Note: the PDK is modified. The flow below ran on IHP SG13G2 with a modified .lib file, in which the cells' delays, pin capacitances and power were randomly rescaled. The results are therefore not those of the original IHP SG13G2. The other PDK files (.lef, .gds, wire RC) are unchanged.

[src/rtl/branch_resolve_unit.sv]
// Carries IF-stage branch predictions through IF/ID and ID/EX and checks them in EX.
// Issues a registered redirect and flush on a wrong prediction and counts branches and mispredicts.
module branch_resolve_unit #(
    parameter int CNT_WIDTH  = 32,
    parameter int SQUASH_CYC = 1
) (
    input  logic                 clk,
    input  logic                 rst,
    input  logic [31:0]          pc_if,
    input  logic                 pred_taken_if,
    input  logic [29:0]          pred_target_if,
    input  logic                 stall_pc,
    input  logic                 cond_jump_instr_ex,
    input  logic                 uncond_jump_instr_ex,
    input  logic                 actual_taken_ex,
    input  logic [29:0]          actual_target_ex,
    output logic                 mispredict,
    output logic [29:0]          redirect_pc,
    output logic                 flush_if_id,
    output logic                 flush_id_ex,
    output logic                 cond_resolved,
    output logic                 cond_taken,
    output logic [CNT_WIDTH-1:0] branch_cnt,
    output logic [CNT_WIDTH-1:0] mispredict_cnt
);

    localparam int SQW = (SQUASH_CYC > 1) ? $clog2(SQUASH_CYC + 1) : 1;
    localparam logic [SQW-1:0] SQ_LAST = SQW'(SQUASH_CYC);

    typedef enum logic {RUN, SQUASH} state_t;

    state_t         state, state_n;
    logic [SQW-1:0] sq_cnt, sq_cnt_n;

    logic        vld_p1, pred_taken_p1;
    logic [29:0] pc_p1, pred_target_p1;
    logic        vld_p2, pred_taken_p2;
    logic [29:0] pc_p2, pred_target_p2;

    logic        is_br, taken, eval, wrong, mis_n, cond_only;
    logic [29:0] correct_pc;

    logic unused_pc_lsb;
    assign unused_pc_lsb = ^pc_if[1:0];

    // IF -> IF/ID: flush clears valid even while stalled
    always_ff @(posedge clk) begin
        if (rst)             vld_p1 <= 1'b0;
        else if (mispredict) vld_p1 <= 1'b0;
        else if (!stall_pc)  vld_p1 <= 1'b1;
        if (!stall_pc) begin
            pc_p1          <= pc_if[31:2];
            pred_taken_p1  <= pred_taken_if;
            pred_target_p1 <= pred_target_if;
        end
    end

    // IF/ID -> ID/EX: stall or flush inserts a bubble
    always_ff @(posedge clk) begin
        if (rst) vld_p2 <= 1'b0;
        else     vld_p2 <= vld_p1 && !stall_pc && !mispredict;
        if (!stall_pc) begin
            pc_p2          <= pc_p1;
            pred_taken_p2  <= pred_taken_p1;
            pred_target_p2 <= pred_target_p1;
        end
    end

    // EX: compare prediction with resolved outcome
    always_comb begin
        is_br      = cond_jump_instr_ex | uncond_jump_instr_ex;
        taken      = uncond_jump_instr_ex | (cond_jump_instr_ex & actual_taken_ex);
        cond_only  = cond_jump_instr_ex & ~uncond_jump_instr_ex;
        eval       = vld_p2 && (state == RUN);
        wrong      = pred_taken_p2;
        if (is_br)
            wrong = (pred_taken_p2 != taken) ||
                    (taken && pred_taken_p2 && (pred_target_p2 != actual_target_ex));
        mis_n      = eval && wrong;
        correct_pc = taken ? actual_target_ex : pc_p2 + 30'd1;
    end

    always_comb begin
        state_n  = state;
        sq_cnt_n = sq_cnt;
        case (state)
            RUN: begin
                if (mis_n) begin
                    state_n  = SQUASH;
                    sq_cnt_n = SQW'(1);
                end
            end
            SQUASH: begin
                if (sq_cnt >= SQ_LAST) begin
                    state_n  = RUN;
                    sq_cnt_n = '0;
                end else begin
                    sq_cnt_n = sq_cnt + SQW'(1);
                end
            end
            default: begin
                state_n  = RUN;
                sq_cnt_n = '0;
            end
        endcase
    end

    always_ff @(posedge clk) begin
        if (rst) begin
            state  <= RUN;
            sq_cnt <= '0;
        end else begin
            state  <= state_n;
            sq_cnt <= sq_cnt_n;
        end
    end

    // EX -> registered outputs
    always_ff @(posedge clk) begin
        if (rst) begin
            mispredict     <= 1'b0;
            redirect_pc    <= '0;
            cond_resolved  <= 1'b0;
            cond_taken     <= 1'b0;
            branch_cnt     <= '0;
            mispredict_cnt <= '0;
        end else begin
            mispredict    <= mis_n;
            redirect_pc   <= mis_n ? correct_pc : 30'd0;
            cond_resolved <= eval && cond_only;
            cond_taken    <= eval && cond_only && actual_taken_ex;
            if (eval && is_br) branch_cnt     <= branch_cnt + 1'b1;
            if (mis_n)         mispredict_cnt <= mispredict_cnt + 1'b1;
        end
    end

    assign flush_if_id = mispredict;
    assign flush_id_ex = mispredict;

endmodule

[config.mk]
export PLATFORM = ihp-sg13g2
export DESIGN_NAME = branch_resolve_unit
export DESIGN_NICKNAME = d
export VERILOG_FILES = /design/src/rtl/branch_resolve_unit.sv
export SDC_FILE = /design/constraint.sdc
export NUM_CORES = 1
export LEC_CHECK = 0
export BUFFER_PORTS_ARGS = -buffer_cell sg13g2_buf_4
export CAP_MARGIN = 20
export CORE_ASPECT_RATIO = 1.2
export CORE_MARGIN = 35
export CORE_UTILIZATION = 30
export CTS_BUF_LIST = sg13g2_buf_8
export DETAILED_ROUTE_END_ITERATION = 8
export LIB_FILES = /design/modified/sg13g2_stdcell_typ_1p20V_25C.lib
export PLACE_DENSITY = 0.57
export SETUP_SLACK_MARGIN = 0.1
export SYNTH_ARGS = -nofsm -noshare
export SYNTH_HDL_FRONTEND = slang
export SYNTH_SLANG_ARGS = --single-unit
[constraint.sdc]
create_clock -name clk -period 7 [get_ports clk]
set_input_delay 0.7 -clock clk [delete_from_list [all_inputs] [get_ports clk]]
set_output_delay 0.7 -clock clk [all_outputs]
set_load 0.01 [all_outputs]
[ihp-sg13g2_excerpts/config.mk]
# Excerpt of ihp-sg13g2/config.mk
# The design's config.mk overrides what is set with ?=.
export DONT_USE_CELLS += \
sg13g2_lgcp_1 \
sg13g2_sighold \
sg13g2_slgcp_1 \
sg13g2_dfrbp_2
export CORE_MARGIN ?= 17.5
export PLACE_DENSITY ?= 0.65
export MIN_ROUTING_LAYER    ?= Metal2
export MAX_ROUTING_LAYER    ?= Metal5
[ihp-sg13g2_excerpts/tech.lef]
# Excerpt of ihp-sg13g2/lef/sg13g2_tech.lef
LAYER Metal1
  TYPE ROUTING ;
  DIRECTION HORIZONTAL ;
  PITCH 0.42 ;
  WIDTH 0.16 ;
END Metal1
LAYER Metal2
  TYPE ROUTING ;
  DIRECTION VERTICAL ;
  PITCH 0.48 ;
  WIDTH 0.20 ;
END Metal2
LAYER Metal3
  TYPE ROUTING ;
  DIRECTION HORIZONTAL ;
  PITCH 0.42 ;
  WIDTH 0.20 ;
END Metal3
LAYER Metal4
  TYPE ROUTING ;
  DIRECTION VERTICAL ;
  PITCH 0.48 ;
  WIDTH 0.20 ;
END Metal4
LAYER Metal5
  TYPE ROUTING ;
  DIRECTION HORIZONTAL ;
  PITCH 0.42 ;
  WIDTH 0.20 ;
END Metal5
# Excerpt of ihp-sg13g2/lef/sg13g2_stdcell.lef
SITE CoreSite
  CLASS CORE ;
  SIZE 0.48 BY 3.78 ;
END CoreSite
[ihp-sg13g2_excerpts/setRC.tcl]
# Excerpt of ihp-sg13g2/setRC.tcl
# Resistance in kohm and capacitance in pF, per um of wire. Final timing uses extracted values instead.
set_layer_rc -layer Metal2 -resistance 2.53519E-03 -capacitance 1.69121E-04
set_layer_rc -layer Metal3 -resistance 1.54329E-03 -capacitance 1.82832E-04
set_layer_rc -layer Metal4 -resistance 6.31424E-04 -capacitance 1.66454E-04
set_layer_rc -layer Metal5 -resistance 6.84051E-04 -capacitance 8.57431E-05
set_wire_rc -signal -resistance 2.07259E-03 -capacitance 1.73072E-04
set_wire_rc -clock -resistance 2.48603E-03 -capacitance 1.44812E-04
[ihp-sg13g2_excerpts/modified/cells.lib]
/* Modified .lib (not the original IHP SG13G2 values) */
/* An excerpt, not the whole library; the values are the modified ones that the flow read. Cells:
   for some kinds of gate, the type with the most instances after synthesis of run 1. Some cells of
   the worst setup path after synthesis of run 1 are included. Delay tables are given for some arcs
   of that path, cut to the rows and columns near its slews and loads. Of an arc's conditions, only
   those that set its delay on the path are kept. The other tables are samples, cut to their first
   index points. Everything else is left out. */
/* /design/modified/sg13g2_stdcell_typ_1p20V_25C.lib (modified) */
library (sg13g2_stdcell_typ_1p20V_25C) {
  delay_model : table_lookup;
  capacitive_load_unit (1,pf);
  leakage_power_unit : "1pW";
  time_unit : "1ns";
  voltage_unit : "1V";
  nom_voltage : 1.2;
  power_lut_template (POWER_7x7ds1) {
    variable_1 : input_transition_time;
    variable_2 : total_output_net_capacitance;
  }
  lu_table_template (TIMING_DELAY_7x7ds1) {
    variable_1 : input_net_transition;
    variable_2 : total_output_net_capacitance;
  }
  power_lut_template (passive_POWER_7x1ds1) {
    variable_1 : input_transition_time;
  }
  cell (sg13g2_a21oi_1) {
    area : 9.072;
    cell_leakage_power : 64.1071;
    pin (Y) {
      direction : "output";
      function : "!((A1*A2)+B1)";
      timing () {
        related_pin : "A1";
        timing_sense : negative_unate;
        timing_type : combinational;
        cell_rise (TIMING_DELAY_7x7ds1) {
          index_1 ("0.0186, 0.0966, 0.174");
          index_2 ("0.001, 0.0234");
          values ( \
            "0.0816237, 0.310943", \
            "0.126407, 0.367422", \
            "0.150922, 0.414906" \
          );
        }
      }
    }
    pin (A1) {
      direction : "input";
      capacitance : 0.00325503;
    }
    pin (A2) {
      direction : "input";
      capacitance : 0.00329345;
    }
    pin (B1) {
      direction : "input";
      capacitance : 0.00310855;
    }
  }
  cell (sg13g2_and2_1) {
    area : 9.072;
    cell_leakage_power : 55.044;
    pin (X) {
      direction : "output";
      function : "(A*B)";
    }
    pin (A) {
      direction : "input";
      capacitance : 0.0021866;
    }
    pin (B) {
      direction : "input";
      capacitance : 0.00218106;
    }
  }
  cell (sg13g2_and4_1) {
    area : 14.5152;
    pin (X) {
      direction : "output";
      function : "(A*B*C*D)";
      timing () {
        related_pin : "B";
        timing_sense : positive_unate;
        timing_type : combinational;
        cell_rise (TIMING_DELAY_7x7ds1) {
          index_1 ("0.174, 0.3294");
          index_2 ("0.001, 0.0234");
          values ( \
            "0.261812, 0.385004", \
            "0.314776, 0.442247" \
          );
        }
      }
    }
    pin (A) {
      direction : "input";
      capacitance : 0.002038;
    }
    pin (B) {
      direction : "input";
      capacitance : 0.00214638;
    }
    pin (C) {
      direction : "input";
      capacitance : 0.00214242;
    }
    pin (D) {
      direction : "input";
      capacitance : 0.00214927;
    }
  }
  cell (sg13g2_buf_1) {
    area : 7.2576;
    cell_leakage_power : 59.5712;
    pin (X) {
      direction : "output";
      function : "A";
      timing () {
        related_pin : "A";
        timing_sense : positive_unate;
        timing_type : combinational;
        cell_rise (TIMING_DELAY_7x7ds1) {
          index_1 ("0.0186, 0.0966, 0.174");
          index_2 ("0.001, 0.0234, 0.039");
          values ( \
            "0.057653, 0.133765, 0.184314", \
            "0.0962502, 0.173104, 0.223735", \
            "0.120394, 0.198104, 0.248638" \
          );
        }
      }
    }
    pin (A) {
      direction : "input";
      capacitance : 0.00181071;
    }
  }
  cell (sg13g2_dfrbpq_1) {
    area : 48.9888;
    cell_leakage_power : 382.887;
    pin (Q) {
      direction : "output";
      function : "IQ";
      timing () {
        related_pin : "CLK";
        timing_sense : non_unate;
        timing_type : rising_edge;
        cell_rise (TIMING_DELAY_7x7ds1) {
          index_1 ("0.0186, 0.0966, 0.174");
          index_2 ("0.001, 0.0234, 0.039");
          values ( \
            "0.275109, 0.389939, 0.466175", \
            "0.341234, 0.457076, 0.533516", \
            "0.386412, 0.50204, 0.578461" \
          );
        }
      }
    }
    pin (CLK) {
      direction : "input";
      capacitance : 0.00282507;
      internal_power () {
        rise_power (passive_POWER_7x1ds1) {
          index_1 ("0.0186, 0.0966");
          values ( \
            "0.0111573, 0.0107671" \
          );
        }
      }
    }
    pin (D) {
      direction : "input";
      capacitance : 0.00144801;
    }
    pin (RESET_B) {
      direction : "input";
      capacitance : 0.00518839;
    }
    ff (IQ,IQN) {
      clear : "RESET_B'";
      clocked_on : "CLK";
      next_state : "D";
    }
  }
  cell (sg13g2_inv_1) {
    area : 5.4432;
    cell_leakage_power : 37.1719;
    pin (Y) {
      direction : "output";
      function : "!(A)";
      timing () {
        related_pin : "A";
        timing_sense : negative_unate;
        timing_type : combinational;
        cell_rise (TIMING_DELAY_7x7ds1) {
          index_1 ("0.0186, 0.0966, 0.174");
          index_2 ("0.001, 0.0234");
          values ( \
            "0.0396899, 0.163851", \
            "0.0768785, 0.245841", \
            "0.0954564, 0.310788" \
          );
        }
      }
    }
    pin (A) {
      direction : "input";
      capacitance : 0.00335492;
    }
  }
  cell (sg13g2_mux2_1) {
    area : 18.144;
    cell_leakage_power : 160.12;
    pin (X) {
      direction : "output";
      function : "(!S*A0)+(S*A1)";
      timing () {
        related_pin : "A0";
        timing_sense : positive_unate;
        timing_type : combinational;
        cell_rise (TIMING_DELAY_7x7ds1) {
          index_1 ("0.0186, 0.0966, 0.174");
          index_2 ("0.001, 0.0234");
          values ( \
            "0.126753, 0.240055", \
            "0.18373, 0.297566", \
            "0.222503, 0.337772" \
          );
        }
      }
      internal_power () {
        related_pin : "S";
        rise_power (POWER_7x7ds1) {
          index_1 ("0.0186, 0.0966");
          index_2 ("0.001, 0.0234");
          values ( \
            "0.00762449, 0.00794419", \
            "0.00754776, 0.00785125" \
          );
        }
      }
    }
    pin (A0) {
      direction : "input";
      capacitance : 0.00289177;
    }
    pin (A1) {
      direction : "input";
      capacitance : 0.00299999;
    }
    pin (S) {
      direction : "input";
      capacitance : 0.00525232;
    }
  }
  cell (sg13g2_nand4_1) {
    area : 10.8864;
    cell_leakage_power : 43.9545;
    pin (Y) {
      direction : "output";
      function : "!(A*B*C*D)";
      timing () {
        related_pin : "A";
        timing_sense : negative_unate;
        timing_type : combinational;
        cell_rise (TIMING_DELAY_7x7ds1) {
          index_1 ("0.0186, 0.0966, 0.174");
          index_2 ("0.001, 0.0234, 0.039");
          values ( \
            "0.0550539, 0.18332, 0.270658", \
            "0.106101, 0.270676, 0.360651", \
            "0.131445, 0.340338, 0.440348" \
          );
        }
      }
    }
    pin (A) {
      direction : "input";
      capacitance : 0.00264135;
    }
    pin (B) {
      direction : "input";
      capacitance : 0.00276951;
    }
    pin (C) {
      direction : "input";
      capacitance : 0.00278674;
    }
    pin (D) {
      direction : "input";
      capacitance : 0.00275939;
    }
  }
  cell (sg13g2_nor2_1) {
    area : 7.2576;
    cell_leakage_power : 33.9986;
    pin (Y) {
      direction : "output";
      function : "!(A+B)";
      internal_power () {
        related_pin : "B";
        rise_power (POWER_7x7ds1) {
          index_1 ("0.0186, 0.0966");
          index_2 ("0.001, 0.0234, 0.039");
          values ( \
            "0.00193233, 0.00229375, 0.00229592", \
            "0.00186016, 0.00207464, 0.00210536" \
          );
        }
      }
    }
    pin (A) {
      direction : "input";
      capacitance : 0.00243254;
    }
    pin (B) {
      direction : "input";
      capacitance : 0.00233525;
    }
  }
  cell (sg13g2_nor4_1) {
    area : 10.8864;
    pin (Y) {
      direction : "output";
      function : "!(A+B+C+D)";
      timing () {
        related_pin : "A";
        timing_sense : negative_unate;
        timing_type : combinational;
        cell_rise (TIMING_DELAY_7x7ds1) {
          index_1 ("0.0186, 0.0966, 0.174");
          index_2 ("0.001, 0.0234, 0.039");
          values ( \
            "0.193503, 0.638945, 0.94517", \
            "0.235739, 0.682484, 0.989483", \
            "0.26388, 0.71473, 1.02234" \
          );
        }
      }
    }
    pin (A) {
      direction : "input";
      capacitance : 0.0023894;
    }
    pin (B) {
      direction : "input";
      capacitance : 0.0024024;
    }
    pin (C) {
      direction : "input";
      capacitance : 0.00237786;
    }
    pin (D) {
      direction : "input";
      capacitance : 0.00226607;
    }
  }
  cell (sg13g2_o21ai_1) {
    area : 9.072;
    cell_leakage_power : 82.316;
    pin (Y) {
      direction : "output";
      function : "!((A1+A2)*B1)";
      timing () {
        related_pin : "A1";
        timing_sense : negative_unate;
        timing_type : combinational;
        cell_fall (TIMING_DELAY_7x7ds1) {
          index_1 ("0.0186, 0.0966, 0.174");
          index_2 ("0.001, 0.0234, 0.039");
          values ( \
            "0.0616358, 0.188041, 0.274108", \
            "0.0973722, 0.234818, 0.321508", \
            "0.119548, 0.274376, 0.36449" \
          );
        }
      }
    }
    pin (A1) {
      direction : "input";
      capacitance : 0.00269724;
    }
    pin (A2) {
      direction : "input";
      capacitance : 0.00267248;
    }
    pin (B1) {
      direction : "input";
      capacitance : 0.0025677;
    }
  }
  cell (sg13g2_or3_1) {
    area : 12.7008;
    cell_leakage_power : 87.7846;
    pin (X) {
      direction : "output";
      function : "(A+B+C)";
      timing () {
        related_pin : "A";
        timing_sense : positive_unate;
        timing_type : combinational;
        cell_rise (TIMING_DELAY_7x7ds1) {
          index_1 ("0.0186, 0.0966, 0.174");
          index_2 ("0.001, 0.0234, 0.039");
          values ( \
            "0.0845689, 0.173178, 0.230438", \
            "0.138129, 0.227255, 0.284463", \
            "0.174543, 0.265099, 0.322257" \
          );
        }
      }
    }
    pin (A) {
      direction : "input";
      capacitance : 0.00262017;
    }
    pin (B) {
      direction : "input";
      capacitance : 0.00255291;
    }
    pin (C) {
      direction : "input";
      capacitance : 0.00242711;
    }
  }
  cell (sg13g2_tiehi) {
    area : 7.2576;
    cell_leakage_power : 25.5491;
    pin (L_HI) {
      direction : "output";
      function : "1";
    }
  }
  cell (sg13g2_xnor2_1) {
    area : 14.5152;
    cell_leakage_power : 105.174;
    pin (Y) {
      direction : "output";
      function : "!(A^B)";
    }
    pin (A) {
      direction : "input";
      capacitance : 0.00556557;
    }
    pin (B) {
      direction : "input";
      capacitance : 0.00503743;
    }
  }
  cell (sg13g2_xor2_1) {
    area : 14.5152;
    pin (X) {
      direction : "output";
      function : "(A^B)";
      timing () {
        related_pin : "A";
        timing_sense : positive_unate;
        timing_type : combinational;
        when : "!B";
        cell_fall (TIMING_DELAY_7x7ds1) {
          index_1 ("0.0186, 0.0966");
          index_2 ("0.001, 0.0234");
          values ( \
            "0.159536, 0.271526", \
            "0.212179, 0.326015" \
          );
        }
      }
    }
    pin (A) {
      direction : "input";
      capacitance : 0.00568782;
    }
    pin (B) {
      direction : "input";
      capacitance : 0.00508425;
    }
  }
}
(results with the modified .lib)
Yosys cells after proc, flatten, opt, wreduce, memory -nomap -nowiden
Cells that the tools add are included.

Register bits after elaboration: 223. Bits in latches: 0. Memory bits (writable): 0. Bits in read-only memories: 0. Bits of input ports: 99. Output and inout bits: 99. Logic and storage cells: 53. Memories: 0.

Add/subtract/negate cells: 4. $mul: 0. Divide/modulo/power cells: 0. Order comparisons: 1. Equality and inequality tests: 3. Shift operators: 0. Mux-type cells: 8. Bitwise logic cells: 7. Reductions and logical operators: 14.

Operators with widths (number): $add 32x1->32 const B (2); $add 30x1->30 const B (1); $mux 30 (1); $ne 30x30->1 (1); $logic_and 1x1->1 (9); $mux 1 (5); $pmux 1 s2 (2); $reduce_or 2->1 (2); $not 1->1 (3); $and 1x1->1 (2); $logic_not 1->1 (2); $ne 2x2->1 const B (1); $or 1x1->1 (2); $add 1x1->1 const B (1); $ge 1x1->1 const B (1); $logic_or 1x1->1 (1); $ne 1x1->1 (1).

Longest topological paths before layout
Gate-level depths: netlist of run 1.

Depth in word-level cells: 9. Mapped depth: 10. Depth with buffers taken out: 6.

Least setup slack after synthesis of run 1
No wires, ideal clock.

Kind: input -> register. Start point: input actual_target_ex[0]. End point: register mispredict_cnt[14]. Setup time: 248 ps. Arrival: 2373 ps. Data required time: 6752 ps. Path slack: 4379 ps. Stages on the path: 9. Path buffers: 3. Path through: xor2_1 -> nor4_1 -> and4_1 -> and4_1 -> buf_1 -> buf_1 -> buf_1 -> o21ai_1 -> a21oi_1.

Cells in the longest elaborated chain, start to end: 5.

RTL lines: start: declaration (RTL line 16) `input logic [29:0] actual_target_ex,`; $ne 30x30->1 (RTL line 78) `(taken && pred_taken_p2 && (pred_target_p2 != actual_target_ex));`; $logic_and 1x1->1 (RTL line 78); $logic_or 1x1->1 (RTL line 77) `wrong = (pred_taken_p2 != taken) ||`; $mux 1 (RTL line 76) `if (is_br)`; $logic_and 1x1->1 (RTL line 79) `mis_n = eval && wrong;`; end signal: assignment (RTL line 133) `if (mis_n) mispredict_cnt <= mispredict_cnt + 1'b1;`; end: declaration (RTL line 24) `output logic [CNT_WIDTH-1:0] mispredict_cnt`.

No other way between the ends. A chain may end at the register's enable or synchronous reset.

Worst setup path after layout of run 1
Start point: register pc_p2[0]. End point: register redirect_pc[13].

Cells in the longest elaborated chain, start to end: 2.

RTL lines: start: declaration (RTL line 38) `logic [29:0] pc_p2, pred_target_p2;`; start signal: assignment (RTL line 63) `pc_p2 <= pc_p1;`; $add 30x1->30 (RTL line 80) `correct_pc = taken ? actual_target_ex : pc_p2 + 30'd1;`; $mux 30 (RTL line 80); end signal: assignment (RTL line 129) `redirect_pc <= mis_n ? correct_pc : 30'd0;`; end: declaration (RTL line 18) `output logic [29:0] redirect_pc,`.

No other way between the ends.

Use of the excerpt's cells after synthesis of run 1
Instances and area: dfrbpq_1 (number 223, area 10924.5 sq um); mux2_1 (number 133, area 2413.2 sq um); nor2_1 (number 97, area 704.0 sq um); buf_1 (number 66, area 479.0 sq um); xnor2_1 (number 46, area 667.7 sq um); nand4_1 (number 43, area 468.1 sq um); a21oi_1 (number 41, area 372.0 sq um); xor2_1 (number 40, area 580.6 sq um); and2_1 (number 24, area 217.7 sq um); o21ai_1 (number 23, area 208.7 sq um); and4_1 (number 18, area 261.3 sq um); or3_1 (number 17, area 215.9 sq um); inv_1 (number 15, area 81.6 sq um); nor4_1 (number 7, area 76.2 sq um); tiehi (number 1, area 7.3 sq um); other types (19) (number 158, area 1711.0 sq um); all cells (number 952, area 19388.7 sq um).

Worst setup path after synthesis of run 1, arc by arc
No wires, ideal clock.

Kind: input -> register. Arrival at the input port: 0.7000 ns.

Arcs: xor2_1 (pins A -> X, edge in and out fall -> fall, input transition 0.0000 ns, load 0.0024 pF, cell delay 0.1540 ns, output arrival 0.8540 ns); nor4_1 (pins A -> Y, edge in and out fall -> rise, input transition 0.0846 ns, load 0.0050 pF, cell delay 0.3096 ns, output arrival 1.1637 ns); and4_1 (pins B -> X, edge in and out rise -> rise, input transition 0.2530 ns, load 0.0052 pF, cell delay 0.3121 ns, output arrival 1.4758 ns); and4_1 (pins A -> X, edge in and out rise -> rise, input transition 0.0758 ns, load 0.0018 pF, cell delay 0.2014 ns, output arrival 1.6773 ns); buf_1 (pins A -> X, edge in and out rise -> rise, input transition 0.0539 ns, load 0.0084 pF, cell delay 0.1006 ns, output arrival 1.7778 ns); buf_1 (pins A -> X, edge in and out rise -> rise, input transition 0.0527 ns, load 0.0243 pF, cell delay 0.1540 ns, output arrival 1.9318 ns); buf_1 (pins A -> X, edge in and out rise -> rise, input transition 0.1248 ns, load 0.0277 pF, cell delay 0.1962 ns, output arrival 2.1280 ns); o21ai_1 (pins A1 -> Y, edge in and out rise -> fall, input transition 0.1410 ns, load 0.0033 pF, cell delay 0.1252 ns, output arrival 2.2532 ns); a21oi_1 (pins A1 -> Y, edge in and out fall -> rise, input transition 0.0768 ns, load 0.0014 pF, cell delay 0.1197 ns, output arrival 2.3729 ns).

Arrival: 2.3729 ns. Data required time: 6.7515 ns. Path slack: 4.3786 ns.

(results with the modified .lib)
==> results of run 1 <==
per-stage QoR:
| step | hold slack [ns] | util | power, W | worst slack (ns) | std cells |
|---|---|---|---|---|---|
| 2_1_floorplan | 0.497 | - | 0.00202 | 4.38 | 1174 |
| 3_3_place_gp | 0.533 | 0.371 | 0.00210 | 3.26 | 1344 |
| 3_5_place_dp | 0.556 | 0.371 | 0.00210 | 3.18 | 1344 |
| 4_1_cts | 0.574 | 0.387 | 0.00285 | 3.43 | 1390 |
| 5_1_grt | 0.569 | 0.387 | 0.00292 | 3.14 | 1390 |
| 6_report | 0.562 | 0.387 | 0.00282 | 3.47 | 1390 |
worst min-delay path by stage:
stage               slack [ns]  depth (start not counted)    endpoint            start
CTS                       0.57                          1   pc_p2[17]        pc_p1[17]
global route              0.57                          2  cond_taken  actual_taken_ex
floorplan                 0.50                          2      vld_p2           vld_p1
detailed placement        0.56                          1   pc_p2[17]        pc_p1[17]
finish                    0.56                          2      vld_p2           vld_p1
global placement          0.53                          2      vld_p2           vld_p1
flip-flops by register name (all words and copies together), names as in the netlist:
| register | cells |
|---|---|
| branch_cnt | 32 |
| mispredict_cnt | 32 |
| pc_p1 | 30 |
| pc_p2 | 30 |
| pred_target_p1 | 30 |
| pred_target_p2 | 30 |
| redirect_pc | 30 |
| cond_resolved | 1 |
| cond_taken | 1 |
| flush_id_ex | 1 |
| pred_taken_p1 | 1 |
| pred_taken_p2 | 1 |
| sq_cnt | 1 |
| state | 1 |
| vld_p1 | 1 |
| vld_p2 | 1 |
critical path: stages (launching register included):
cell and delay [ns]:
dfrbpq_1 0.44, nand4_1 0.72, nor4_2 0.75, nand3_1 0.42, xnor2_1 0.25, nor2_1 0.20
nor3_1 0.37
power breakdown:
part	switching, W	internal [W]
Sequential	0.0000457	0.00183
Combinational	0.0000893	0.000113
Clock	0.000321	0.000423
Total	0.000456	0.00237
layout make-up:
cell class	instances	area [sq um]	area share
tie	223	1620	0.0662
clock buffer	42	991	0.0405
clock inverter	4	25.4	0.00104
sequential	223	10900	0.447
multi-input combinational	629	7530	0.308
inverter	15	81.6	0.00334
timing repair buffer	254	3260	0.133
metal layers:
metal | track usage | vias to the layer above | wire (um)
Metal1 | - | 4113 | -
Metal3 | 0.0924 | 57 | 20700
Metal5 | 0 | - | 0
Metal4 | 0 | 0 | 233
Metal2 | 0.125 | 3292 | 23000
cells in the mapped netlist, drive strengths merged:
library cell / count / area [sq um]
a21o: 2 / 25.4
a21oi: 42 / 386
a221oi: 1 / 14.5
and2: 24 / 218
and3: 7 / 88.9
and4: 18 / 261
buf: 84 / 842
dfrbpq: 223 / 10900
inv: 15 / 81.6
mux2: 133 / 2410
nand2: 32 / 232
nand2b: 6 / 54.4
nand3: 39 / 354
nand3b: 2 / 25.4
nand4: 43 / 468
nor2: 98 / 715
nor2b: 15 / 136
nor3: 25 / 241
nor4: 12 / 185
o21ai: 23 / 209
or2: 3 / 27.2
or3: 17 / 216
or4: 1 / 14.5
tiehi: 1 / 7.26
xnor2: 46 / 668
xor2: 40 / 581
cell families (layout without fill, tap and decap cells):
| kind of cell | count (synthesis) | in the layout | synth area share |
|---|---|---|---|
| multiplexers | 133 | 133 | 0.124 |
| flip-flops | 223 | 223 | 0.563 |
| other | 1 | 223 | 0.000374 |
| AND/OR/NAND/NOR | 342 | 342 | 0.167 |
| AO/OA/AOI/OAI | 68 | 68 | 0.0328 |
| XOR/XNOR | 86 | 86 | 0.0644 |
| buffers and inverters | 99 | 315 | 0.0476 |
==> results.json, run 1 <==
{
  "nNetsFinal": 1483,
  "drc": 0,
  "numCtsBuffers": 38,
  "avgSynthCellArea_sq_um": 20.4,
  "final.period_utilization": 0.504,
  "via_per_inst": 5.37,
  "fmax_mhz": 283,
  "start_util": 0.307,
  "status": "complete, no violations",
  "drt-total-wl_um": 43900,
  "drive_gt1_frac": 0.178,
  "final_cell_mix": "dfrbpq_1 (223), tiehi (223), buf_4 (195), mux2_1 (133), nor2_1 (97)",
  "core_area_sq_um": 63100,
  "ys_seq_area_frac": 0.563,
  "ff2ff_path_depth": 6,
  "vias": 7462,
  "tightestPinTransition_ns": 0.746,
  "rsz0062_at_grt": "no",
  "cts-root-buf": "buf_8",
  "crit_required_ns": 6.93,
  "drv_fanout": 0,
  "grt_pass1_wl_um": 62400,
  "finalClockSkew_ns": 0.0120,
  "grt_pass1_vias": 7858,
  "nWellTaps": 0,
  "yosysWarnings": 1,
  "netlist_area_sq_um": 19400,
  "path_clk_slew_ns": 0.04,
  "netlist-cell-type-count": 34,
  "dieArea_sq_um": 105000,
  "r2r-end": "redirect_pc[13]",
  "design_area_sq_um": 24400,
  "min_path_type": "reg -> reg",
  "slew_violations": 0,
  "ios": 198,
  "cts_sinks": 223,
  "finalSetupViolCount": 0,
  "critical_path.max_fanout": 7,
  "endpoint": "redirect_pc[13]",
  "fill_cells": 3906,
  "crit_path_end_kind": "flip-flop",
  "arrival_ns": 3.46,
  "grt_max_degree": 9,
  "cellLeakagePower_nw": 1180,
  "regToRegStartpoint": "pc_p2[0]",
  "cts_setup_buffers": 0,
  "cts-hold-fix-buffers": 0,
  "rows": 72,
  "ys_ff_latch": 223,
  "syn2layout_area_growth_pct": 26.0,
  "final.setup.tns_ns": 0,
  "drt_iter0_markers": 255,
  "firstDrtPassIters": 4,
  "cts_tree": "done",
  "p_per_area_nw_per_um2": 116,
  "finalHoldViolations": 0,
  "syn_inst": 952,
  "r2r_slack_ns": 3.47,
  "cts_htree_levels": 3,
  "max-vdd-ir-drop_mv": 1.25,
  "die_x_um": 302,
  "io_buffers": 195,
  "timing_worst_setup_path_type": "reg -> reg",
  "worstSetupStartpoint": "pc_p2[0]",
  "gp_congestion": 0.554,
  "grt-ovfl-total": 0,
  "insertion_delay_ns": 0.31,
  "grt_usage": 0.0537,
  "die_h_um": 348,
  "slew_headroom": 0.702,
  "antenna_cells": 0,
  "period_minus_slack_ns": 3.53,
  "cts_resized": 0,
  "ant_nets": 0,
  "max_cap_violations": 0,
  "hpwl_um": 36500,
  "clock_path_buffers": 3,
  "antenna_found_initial": 0,
  "routedWlPerCell_um": 31.6,
  "placed_cell_area_sq_um": 23400,
  "cp-start-kind": "flip-flop"
}
Power figures use the tool's default switching activity.
==> inputs of run 2 (changes only) <==
==> constraint.sdc (replaced) <==
create_clock -name clk -period 3.55 [get_ports clk]
set_input_delay 0.355 -clock clk [delete_from_list [all_inputs] [get_ports clk]]
set_output_delay 0.355 -clock clk [all_outputs]
set_load 0.01 [all_outputs]
(results with the modified .lib)
==> run 2 against run 1 <==
Total power grew 97%; highest routed layer unchanged; critical path type unchanged; critical path depth up 1; fmax up 12%; final cell count up 1.1%; clock power is 98% higher; routed wire length up 0.39%; largest cell class unchanged; largest power group unchanged; critical endpoint is now redirect_pc[15]; utilization rose by 0.15 points.
==> results.json, run 2 (synthesized netlist as in run 1, its figures left out) <==
{
  "status": "complete, no violations",
  "regArea_sq_um": 10900,
  "wl_metal2_um": 23200,
  "drive_gt1_frac": 0.178,
  "core_area_sq_um": 63100,
  "via_per_inst": 5.28,
  "path_buf_inv": 1,
  "cts_sinks": 223,
  "firstDrtPassIters": 4,
  "critical_path.max_fanout": 7,
  "period_minus_slack_ns": 3.15,
  "final.period_utilization": 0.887,
  "antenna_found_initial": 0,
  "multi_input_area_sq_um": 7530,
  "ant_nets": 0,
  "min_path_type": "in -> reg",
  "max_cap_violations": 0,
  "hpwl_um": 36400,
  "fmax_mhz": 318,
  "reg_top3": "branch_cnt: 32 flops, mispredict_cnt: 32 flops",
  "final.setup.tns_ns": 0,
  "rsz0062_at_grt": "no",
  "p_per_area_nw_per_um2": 227,
  "cp-start-kind": "flip-flop",
  "grt_usage": 0.0543,
  "io_buffers": 195,
  "cts_htree_levels": 3,
  "die_x_um": 302,
  "start_util": 0.307,
  "insertion_delay_ns": 0.32,
  "layout_setup_ws_ns": 0.402,
  "slew_violations": 0,
  "drv_fanout": 0,
  "cpPeakStageDelay_ns": 0.53,
  "grt_pass1_wl_um": 63000,
  "preCtsSetupSlack_ns": 0.402,
  "routedWlPerCell_um": 31.4,
  "rows": 72,
  "clock_path_buffers": 3,
  "drc": 0,
  "grt-ovfl-total": 0,
  "cts_setup_buffers": 0,
  "drt_iter0_markers": 245,
  "grt_max_degree": 9,
  "cts_tree": "done",
  "ios": 198,
  "finalClockSkew_ns": 0.0124,
  "finalSetupViolCount": 0,
  "cts-hold-fix-buffers": 0,
  "nNetsFinal": 1497,
  "slew_headroom": 0.773,
  "crit_required_ns": 3.53,
  "cts_resized": 0,
  "drt-total-wl_um": 44000,
  "grt_pass1_vias": 7952,
  "dr_wl_metal3_um": 20600,
  "timing_worst_setup_path_type": "reg -> reg",
  "vias": 7412,
  "syn2layout_area_growth_pct": 26.5,
  "fill_cells": 3951,
  "antenna_cells": 0,
  "tightestPinTransition_ns": 0.570,
  "crit_family": "simple AND/OR/NAND/NOR gates",
  "crit_path_end_kind": "flip-flop",
  "final_cell_mix": "dfrbpq_1 (223), tiehi (223), buf_4 (195), mux2_1 (133), nor2_1 (97)",
  "path_clk_slew_ns": 0.04,
  "wl_metal4_um": 271,
  "die_h_um": 348,
  "finalHoldViolations": 0,
  "nWellTaps": 0,
  "max-vdd-ir-drop_mv": 4.02,
  "arrival_ns": 3.13,
  "cellLeakagePower_nw": 1170,
  "cp_cell_sequence": "nand4_1, buf_1, nor4_2, nand3_1, xnor2_1, nor2_1, nor3_1",
  "gp_congestion": 0.551,
  "cts-root-buf": "buf_8",
  "numCtsBuffers": 38,
  "dieArea_sq_um": 105000,
  "critPathSlowestCell": "nor4_2",
  "p_total_w": 0.00557
}
==> run 2: cell count changes in the layout (fill, tap and decap cells not counted) <==
cell	previous run	this run
buf_1	59	71
buf_2	0	2
buf_8	42	41
inv_1	17	18
inv_2	2	3
==> run 2: through the flow <==
step	util	cell area, sq um	hold slack (ns)	std cells
detailed placement	0.373	23500	0.537	1358
floorplan	-	21000	0.482	1174
global route	0.389	24500	0.239	1405
global placement	0.373	23500	0.526	1358
CTS	0.389	24500	0.241	1405
finish	0.389	24500	0.271	1405
==> run 2: layout make-up <==
class | instances | share of cell area
timing repair buffer | 268 | 0.137
multi-input combinational | 629 | 0.307
inverter | 15 | 0.00333
tie | 223 | 0.0660
clock buffer | 41 | 0.0394
clock inverter | 6 | 0.00155
sequential | 223 | 0.445
==> run 2: metal layers <==
layer / share of wire / GRT usage
Metal5: 0 / 0
Metal4: 0.0062 / 0
Metal3: 0.47 / 0.0931
Metal2: 0.53 / 0.127
==> run 2: final timing paths <==
check	cells past startpoint	endpoint	from	slack (ns)
worst min register to register	2	vld_p2	vld_p1	0.55
worst max register to register	7	redirect_pc[15]	pc_p2[0]	0.40
worst min-delay path	2	cond_taken	actual_taken_ex	0.27
worst max-delay path	7	redirect_pc[15]	pc_p2[0]	0.40
==> run 2: power breakdown <==
part | internal (W) | switching [W] | total, W
logic | 0.000224 | 0.000176 | 0.000400
clock network | 0.000818 | 0.000650 | 0.00147
registers | 0.00361 | 0.0000907 | 0.00370
==> inputs of run 3 (changes only) <==
--- a/config.mk
+++ b/config.mk
@@ -12,6 +12,7 @@
 export CORE_UTILIZATION = 30
 export CTS_BUF_LIST = sg13g2_buf_8
 export DETAILED_ROUTE_END_ITERATION = 8
+export HOLD_SLACK_MARGIN = 0.15
 export LIB_FILES = /design/modified/sg13g2_stdcell_typ_1p20V_25C.lib
 export PLACE_DENSITY = 0.57
 export SETUP_SLACK_MARGIN = 0.1
==> constraint.sdc (replaced) <==
create_clock -name clk -period 3.25 [get_ports clk]
set_input_delay 0.325 -clock clk [delete_from_list [all_inputs] [get_ports clk]]
set_output_delay 0.325 -clock clk [all_outputs]
set_load 0.01 [all_outputs]
(results with the modified .lib)
==> run 3 against run 2 <==
Global-route usage is 0.050 points higher; sequential power is 9.2% higher; fmax is 9.8% higher; clock skew is 0.0053 ns higher; via count is 0.36% higher; combinational power is 11% higher; clock power is 9.5% higher; critical path type unchanged; critical endpoint is now mispredict_cnt[21]; largest cell class unchanged; largest power group unchanged; highest routed layer unchanged.
==> results.json, run 3 (synthesized netlist as in run 1, its figures left out) <==
{
  "status": "complete, no violations",
  "clock_path_buffers": 3,
  "nNetsFinal": 1504,
  "drt_iter0_markers": 319,
  "die_h_um": 348,
  "fill_cells": 3893,
  "drive_gt1_frac": 0.177,
  "grt_pass1_wl_um": 63800,
  "path_clk_slew_ns": 0.04,
  "hpwl_um": 37000,
  "firstDrtPassIters": 4,
  "critPathSlowestCell": "xnor2_1",
  "cp-start-kind": "flip-flop",
  "io_buffers": 195,
  "ant_nets": 0,
  "cp_cell_sequence": "xnor2_1, nand4_1, nor4_1, a221oi_1, buf_1, buf_2, nand4_1, mux2_1",
  "dieArea_sq_um": 105000,
  "placed_cell_area_sq_um": 23600,
  "rows": 72,
  "grt-ovfl-total": 0,
  "cts_tree": "done",
  "final.setup.tns_ns": 0,
  "cts_htree_levels": 3,
  "critical_path.max_fanout": 8,
  "drt-total-wl_um": 44400,
  "die_x_um": 302,
  "final_cells": 1412,
  "routedWlPerCell_um": 31.4,
  "finalSetupViolCount": 0,
  "period_minus_slack_ns": 2.87,
  "nWellTaps": 0,
  "grt_max_degree": 9,
  "grt_pass1_vias": 8010,
  "antenna_found_initial": 0,
  "slew_headroom": 0.785,
  "final_core_util": 0.390,
  "cts_sinks": 223,
  "reg_top3": "branch_cnt: 32 flops, mispredict_cnt: 32 flops",
  "drc": 0,
  "finalHoldViolations": 0,
  "cts_resized": 0,
  "gp_congestion": 0.553,
  "insertion_delay_ns": 0.32,
  "cellLeakagePower_nw": 1180,
  "finalClockSkew_ns": 0.0177,
  "cts-root-buf": "buf_8",
  "slew_violations": 0,
  "placed_cells": 1364,
  "cpMostUsedCell": "nand4_1",
  "syn2layout_area_growth_pct": 26.8,
  "p_per_area_nw_per_um2": 248,
  "design_area_sq_um": 24600,
  "arrival_ns": 2.96,
  "final_cell_mix": "dfrbpq_1 (223), tiehi (223), buf_4 (195), mux2_1 (133), nor2_1 (97)",
  "ios": 198,
  "vias": 7439,
  "drv_fanout": 0,
  "timing_worst_setup_path_type": "reg -> reg",
  "via_per_inst": 5.27,
  "crit_path_end_kind": "flip-flop",
  "max_cap_violations": 0,
  "cpPeakStageDelay_ns": 0.40,
  "grt_usage": 0.0548,
  "final.period_utilization": 0.882,
  "numCtsBuffers": 38,
  "p_total_w": 0.00609,
  "fmax_mhz": 349,
  "tightestPinTransition_ns": 0.539,
  "rsz0062_at_grt": "no",
  "min_path_type": "in -> reg",
  "max-vdd-ir-drop_mv": 3.55,
  "crit_required_ns": 3.34,
  "start_util": 0.307,
  "antenna_cells": 0,
  "core_area_sq_um": 63100
}
run 3: layout make-up:
type | count | area, sq um | share of cell area
Sequential cell | 223 | 10900 | 0.444
Multi-Input combinational cell | 629 | 7530 | 0.306
Timing Repair Buffer | 275 | 3420 | 0.139
Tie cell | 223 | 1620 | 0.0658
Clock buffer | 42 | 991 | 0.0403
Inverter | 15 | 81.6 | 0.00332
Clock inverter | 5 | 29.0 | 0.00118
run 3: final timing paths:
kind,from,slack [ns],end,cells past startpoint
max,pred_target_p2[4],0.38,mispredict_cnt[21],8
min,actual_taken_ex,0.23,cond_taken,2
max reg2reg,pred_target_p2[4],0.38,mispredict_cnt[21],8
min reg2reg,vld_p1,0.54,vld_p2,2
run 3: stage by stage:
stage          worst slack, ns  hold WS [ns]
3_3_place_gp             0.264         0.516
2_1_floorplan            0.645         0.452
6_report                 0.384         0.232
3_5_place_dp             0.291         0.523
5_1_grt                  0.112         0.194
4_1_cts                  0.308         0.198
run 3: metal layers:
metal   track usage  wire (um)
Metal4            0        192
Metal5            0          0
Metal2        0.129      23500
Metal3       0.0932      20700
run 3: critical path: cells and delay by family, from the launching register on:
family	cells	cell delay [ns]
AND/OR/NAND/NOR	3	0.90
XOR/XNOR	1	0.40
buffers and inverters	2	0.39
flip-flops	1	0.35
multiplexers	1	0.31
AO/OA/AOI/OAI	1	0.29
run 3: power breakdown:
part / total (W) / switching, W / internal [W]
logic: 0.000444 / 0.000197 / 0.000247
clock network: 0.00161 / 0.000696 / 0.000911
registers: 0.00404 / 0.0000989 / 0.00394
run 3: timing repair:
item,4_1_cts,5_1_grt
setup buffers,0,1
endpoints found under the setup margin,0,9
hold buffers,0,0
